**config.mk**
```make
export PLATFORM = asap7
export DESIGN_NAME = fifo_stream_reader_flat
export DESIGN_NICKNAME = d
export VERILOG_FILES = /design/src/rtl/fifo_stream_reader_if.sv /design/src/rtl/fifo_stream_reader.sv /design/src/flat_wrapper.sv
export SDC_FILE = /design/constraint.sdc
export NUM_CORES = 1
export LEC_CHECK = 0
export BUFFER_PORTS_ARGS = -buffer_cell BUFx2_ASAP7_75t_R
export CAP_MARGIN = 20
export CORE_ASPECT_RATIO = 0.8
export CORE_MARGIN = 1.5
export CORE_UTILIZATION = 48
export CORNER = TC
export CTS_CLUSTER_DIAMETER = 8
export CTS_CLUSTER_SIZE = 30
export DETAILED_ROUTE_END_ITERATION = 10
export GPL_TIMING_DRIVEN = 0
export HOLD_SLACK_MARGIN = 3.0
export PLACE_DENSITY = 0.77
export SETUP_SLACK_MARGIN = 15.0
export SKIP_LAST_GASP = 1
export SYNTH_ARGS = -nofsm -noshare
export SYNTH_HDL_FRONTEND = slang
export SYNTH_SLANG_ARGS = --single-unit
```
**constraint.sdc**
```tcl
# times in ps, capacitances in fF
create_clock -name clk -period 240 [get_ports clk]
set_input_delay 24 -clock clk [delete_from_list [all_inputs] [get_ports clk]]
set_output_delay 24 -clock clk [all_outputs]
set_load 5 [all_outputs]
```
**src/rtl/fifo_stream_reader_if.sv**
```systemverilog
// FIFO read port plus outbound valid/ready stream of fifo_stream_reader.
// "master" is the reader side; "slave" is the FIFO/sink side.
interface fifo_stream_reader_if #(
    parameter int WIDTH = 16
);
    logic             fifo_empty;
    logic [WIDTH-1:0] fifo_data;
    logic             fifo_r_en;
    logic             m_valid;
    logic             m_ready;
    logic [WIDTH-1:0] m_data;
    logic             m_last;
    logic             burst_done;

    modport master (
        input  fifo_empty, fifo_data, m_ready,
        output fifo_r_en, m_valid, m_data, m_last, burst_done
    );

    modport slave (
        output fifo_empty, fifo_data, m_ready,
        input  fifo_r_en, m_valid, m_data, m_last, burst_done
    );
endinterface

```
**src/rtl/fifo_stream_reader.sv**
```systemverilog
// Pops a registered-read FIFO into a 2-entry skid buffer and presents the words
// as a valid/ready stream framed into bursts of BURST_LEN beats.
module fifo_stream_reader #(
    parameter int WIDTH     = 16,
    parameter int BURST_LEN = 4
) (
    input  logic                 clk,
    input  logic                 rstn,
    input  logic                 clr,
    fifo_stream_reader_if.master bus
);
    localparam int CW = (BURST_LEN > 1) ? $clog2(BURST_LEN) : 1;
    localparam logic [CW-1:0] LAST_BEAT = CW'(BURST_LEN - 1);

    logic [1:0]       occ;
    logic             inflight;
    logic [CW-1:0]    beat_cnt;
    logic [WIDTH-1:0] head;
    logic [WIDTH-1:0] tail;
    logic             burst_done_q;

    logic             pop;
    logic             last_beat;
    logic [2:0]       level;
    logic [1:0]       remain;
    logic             r_en;

    assign pop       = bus.m_valid & bus.m_ready;
    assign last_beat = (beat_cnt == LAST_BEAT);

    // Words held or owed to the buffer once this cycle's pop is taken out.
    assign level  = {1'b0, occ} + {2'b00, inflight} - {2'b00, pop};
    assign remain = occ - {1'b0, pop};
    assign r_en   = rstn & ~clr & ~bus.fifo_empty & (level < 3'd2);

    assign bus.fifo_r_en  = r_en;
    assign bus.m_valid    = (occ != 2'd0);
    assign bus.m_data     = head;
    assign bus.m_last     = bus.m_valid & last_beat;
    assign bus.burst_done = burst_done_q;

    always_ff @(posedge clk or negedge rstn) begin
        if (!rstn) begin
            occ          <= 2'd0;
            inflight     <= 1'b0;
            beat_cnt     <= '0;
            head         <= '0;
            tail         <= '0;
            burst_done_q <= 1'b0;
        end else if (clr) begin
            occ          <= 2'd0;
            inflight     <= 1'b0;
            beat_cnt     <= '0;
            burst_done_q <= 1'b0;
        end else begin
            inflight     <= r_en;
            occ          <= level[1:0];
            burst_done_q <= pop & last_beat;
            if (pop) begin
                beat_cnt <= last_beat ? '0 : beat_cnt + CW'(1);
            end
            if (pop && (occ == 2'd2)) begin
                head <= tail;
            end
            // Returning word lands behind whatever survives this cycle's pop.
            if (inflight) begin
                if (remain == 2'd0) begin
                    head <= bus.fifo_data;
                end else begin
                    tail <= bus.fifo_data;
                end
            end
        end
    end

    a_no_overflow: assert property (@(posedge clk) disable iff (!rstn)
        ({1'b0, occ} + {2'b00, inflight}) <= 3'd2);

endmodule
```
**src/flat_wrapper.sv**
```systemverilog
// flat-port wrapper written by rule: the top's interface ports become plain ports
module fifo_stream_reader_flat 
#(
    parameter int WIDTH     = 16,
    parameter int BURST_LEN = 4
)
  (clk, rstn, clr, bus_fifo_empty, bus_fifo_data, bus_m_ready, bus_fifo_r_en, bus_m_valid, bus_m_data, bus_m_last, bus_burst_done);
  fifo_stream_reader_if #(.WIDTH(WIDTH)) bus_i ();
  input  logic clk;
  input  logic rstn;
  input  logic clr;
  input wire logic [$bits(bus_i.fifo_empty)-1:0] bus_fifo_empty;
  input wire logic [$bits(bus_i.fifo_data)-1:0] bus_fifo_data;
  input wire logic [$bits(bus_i.m_ready)-1:0] bus_m_ready;
  output wire logic [$bits(bus_i.fifo_r_en)-1:0] bus_fifo_r_en;
  output wire logic [$bits(bus_i.m_valid)-1:0] bus_m_valid;
  output wire logic [$bits(bus_i.m_data)-1:0] bus_m_data;
  output wire logic [$bits(bus_i.m_last)-1:0] bus_m_last;
  output wire logic [$bits(bus_i.burst_done)-1:0] bus_burst_done;
  assign bus_i.fifo_empty = bus_fifo_empty;
  assign bus_i.fifo_data = bus_fifo_data;
  assign bus_i.m_ready = bus_m_ready;
  assign bus_fifo_r_en = bus_i.fifo_r_en;
  assign bus_m_valid = bus_i.m_valid;
  assign bus_m_data = bus_i.m_data;
  assign bus_m_last = bus_i.m_last;
  assign bus_burst_done = bus_i.burst_done;
  fifo_stream_reader #(.WIDTH(WIDTH), .BURST_LEN(BURST_LEN)) u_core (.clk(clk), .rstn(rstn), .clr(clr), .bus(bus_i));
endmodule
```
==> run metrics <==
status=complete, but fails checks; failing checks=negative setup slack; Final Hold Viols=0; Slew Viols, Final=0; Crit. End Element=output port; Die ar.=127 um2; worst hold margin=6.08 ps; Final WS setup=-48.6 ps; largest cells by area after synthesis=DFFASRHQNx1 44%, AO31x2 11%, OA21x2 10%; switching fraction of total power=36.4%; worst path required time=216 ps; final design utilization=72.8%; FP Rows=26; Seq/Total Area, Yosys=44.1%; core area=64.4 um2; die height=10.4 um; M2 Wirelength=263 um; Initial Utilization=50.7%; max_slew headroom=48.1%; Power Dens Cells=10300 mW/mm2; most frequent cells after synthesis=39 x INVx1, 38 x DFFASRHQNx1, 33 x OA21x2; number of DRC markers in iteration 0=90; achievable clock frequency=3470 MHz; worst slew pin tran=166 ps; Combinational Power Share=36.1%; detailed placement HPWL=471 um; Sw Pwr=0.176 mW; Yosys top cell area share=44.1%; Tcrit/Tclk final=120%; drt drc=0; RePlAce Congestion=0.546; CP startpoint kind=flop; worst clock skew=4.84 ps; final WL=771 um; antenna cells=0; synthesized instance count=218; Top FF cell, synth=DFFASRHQNx1; DR WL/cell=1.83 um; total global routing overflow=0; setup TNS=-552 ps; filler cell count=307; RSZ-0062 raised after global routing=yes; Place WS=-33.8 ps; Clock Root Buffer=BUFx2; worst-path cell chain=BUFx6f > BUFx12f > AO21x1 > AO21x1 > AND4x2 > BUFx6f; Longest Clk Path Bufs=2; clock power share=20.0%; TritonCTS clock tree=done; vias in the first global route=2580; nets=389; Mean Syn Cell Area=0.150 um2; setup violators final=35; max-cap viol count=0; first drt pass iteration count=4; slowest CP cell=DFFASRHQNx1; Worst-path clk slew=37 ps; M4 Wirelength=109 um; post-route insts no fill=421; worst vdd ir=4040 uV; most numerous cell in the Yosys netlist=INVx1; Distinct cells, synth=28; Worst Hold Class=input pin to flop; fraction of layout cells with a size suffix above 1=56.6%; M3 wire len=365 um; Clock Latency Late Sink=56 ps; H-tree depth=2; Via Count=2703; largest fanout on the critical path=3; Area Growth Syn to Fin=43.6%; placed cell count=345; gr usage total=7.38%; pin count of the biggest net entering global routing=39; Setup CP Type=flop to output port; Post-Syn Area=32.7 um2; Pleak=41.8 nW; CTS Sinks=38; yosys warns=1; area leader, netlist=DFFASRHQNx1; Die Span X=12.2 um; min Tclk post-route=289 ps; Num CTS Buffers=5; Max stage delay on crit path=71 ps; Avg Vias per Cell=6.42; # IOs=41; IO buf count=38; #FFs+latches synth=38; Async SR Flop Fraction=100%; first-pass GRT wire length=1220 um; DRT antenna net count=0; cell-internal power=0.307 mW; Arr. time, crit path=265 ps; Sequential Power Share=43.9%
[layout make-up]
class / instances / area [um2] / share of cell area [%]
clock buffer: 5 / 0.365 / 0.777
tie: 38 / 1.66 / 3.54
inverter: 40 / 1.79 / 3.82
multi-input combinational: 120 / 15.5 / 33.1
buffer: 19 / 2.52 / 5.38
clock inverter: 3 / 0.248 / 0.529
tap: 52 / 1.52 / 3.23
timing repair buffer: 106 / 8.88 / 18.9
sequential: 38 / 14.4 / 30.7
[worst max-delay path, delay by kind of cell, from the launching register on]
kind | cells | cell delay, ps
flops | 1 | 71
buf+inv | 3 | 60
simple gates | 1 | 39
compound gates | 2 | 38
[stage by stage]
step	power (mW)	area [um2]
2_1_floorplan	0.328	34.5
3_3_place_gp	0.365	38.8
3_5_place_dp	0.367	38.8
4_1_cts	0.476	45.2
5_1_grt	0.498	46.9
6_report	0.483	46.9
[sequential cells by signal, summed over array words and instances (netlist names)]
signal and flops:
u_core.bus.burst_done 1, u_core.occ 2, u_core.beat_cnt 2, u_core.bus.m_data 16
u_core.tail 16, u_core.inflight 1
[what timing repair did]
| action | in CTS | in global routing |
|---|---|---|
| hold endpoints to repair | 58 | 0 |
| pin swaps | 9 | 9 |
| cloned | 2 | 1 |
| gates resized for setup | 28 | 20 |
| setup buffers | 19 | 8 |
| hold buffers | 38 | 0 |
| setup endpoints to repair | 38 | 37 |
[power by group through the flow]
stage                     clock (mW)  sequential, mW  combinational, mW
after CTS                     0.0971           0.210              0.169
final                         0.0966           0.212              0.174
after detailed placement           0           0.215              0.152
after floorplan                    0           0.213              0.114
after global placement             0           0.214              0.150
after global routing           0.102           0.213              0.183
[logic make-up (layout without fill, tap and decap cells)]
logic type      count (synthesis)  after routing  synth area share, %
compound gates                 73             73                 31.1
other cells                     1             38                0.134
xor+xnor                        1              1                0.491
buf+inv                        59            173                 10.9
flops                          38             38                 44.1
simple gates                   46             46                 13.3
[layer usage]
layer  vias to the layer above  share of wire, %  GRT usage, %
M1                        1014                 -             -
M2                        1451                34          17.2
M3                         202                47          14.0
M4                          36                14          2.57
M5                           0               4.2          2.28
M6                           0                 0             0
M7                           -                 0             0
[placed cells by master (no fill, tap or decap), types with 2 or more instances in the layout]
cell / Yosys / routed
TIEHIx1: 1 / 38
AO221x1: 15 / 15
NAND2x2: 0 / 14
INVx1: 39 / 37
AND3x1: 2 / 2
OA21x2: 33 / 33
BUFx6f: 4 / 21
INVx2: 1 / 3
OR2x2: 2 / 2
BUFx2: 11 / 83
BUFx12f: 0 / 2
OR4x1: 16 / 16
AO31x2: 15 / 15
AO21x1: 4 / 3
AO21x2: 1 / 2
NAND2x1: 18 / 4
DFFASRHQNx1: 38 / 38
INVx4: 0 / 2
BUFx3: 2 / 23
AOI21x1: 2 / 2
NOR2x1: 3 / 3
[worst paths after layout]
kind	start	end	slack, ps	cells after the start
worst max register to register	u_core.inflight$_DFF_PN0_	u_core.bus.m_data[12]$_DFFE_PN0N_	-28	7
max in group asynchronous	rstn	u_core.occ[0]$_DFF_PN0_	171	3
worst max-delay path	u_core.inflight$_DFF_PN0_	bus_fifo_r_en	-49	6
worst min register to register	u_core.bus.m_data[14]$_DFFE_PN0N_	u_core.bus.m_data[14]$_DFFE_PN0N_	57	1
worst min-delay path	rstn	u_core.inflight$_DFF_PN0_	6	3
min in group asynchronous	rstn	u_core.bus.m_data[9]$_DFFE_PN0N_	30	3
No activity file was read; power rests on OpenSTA's default activity.
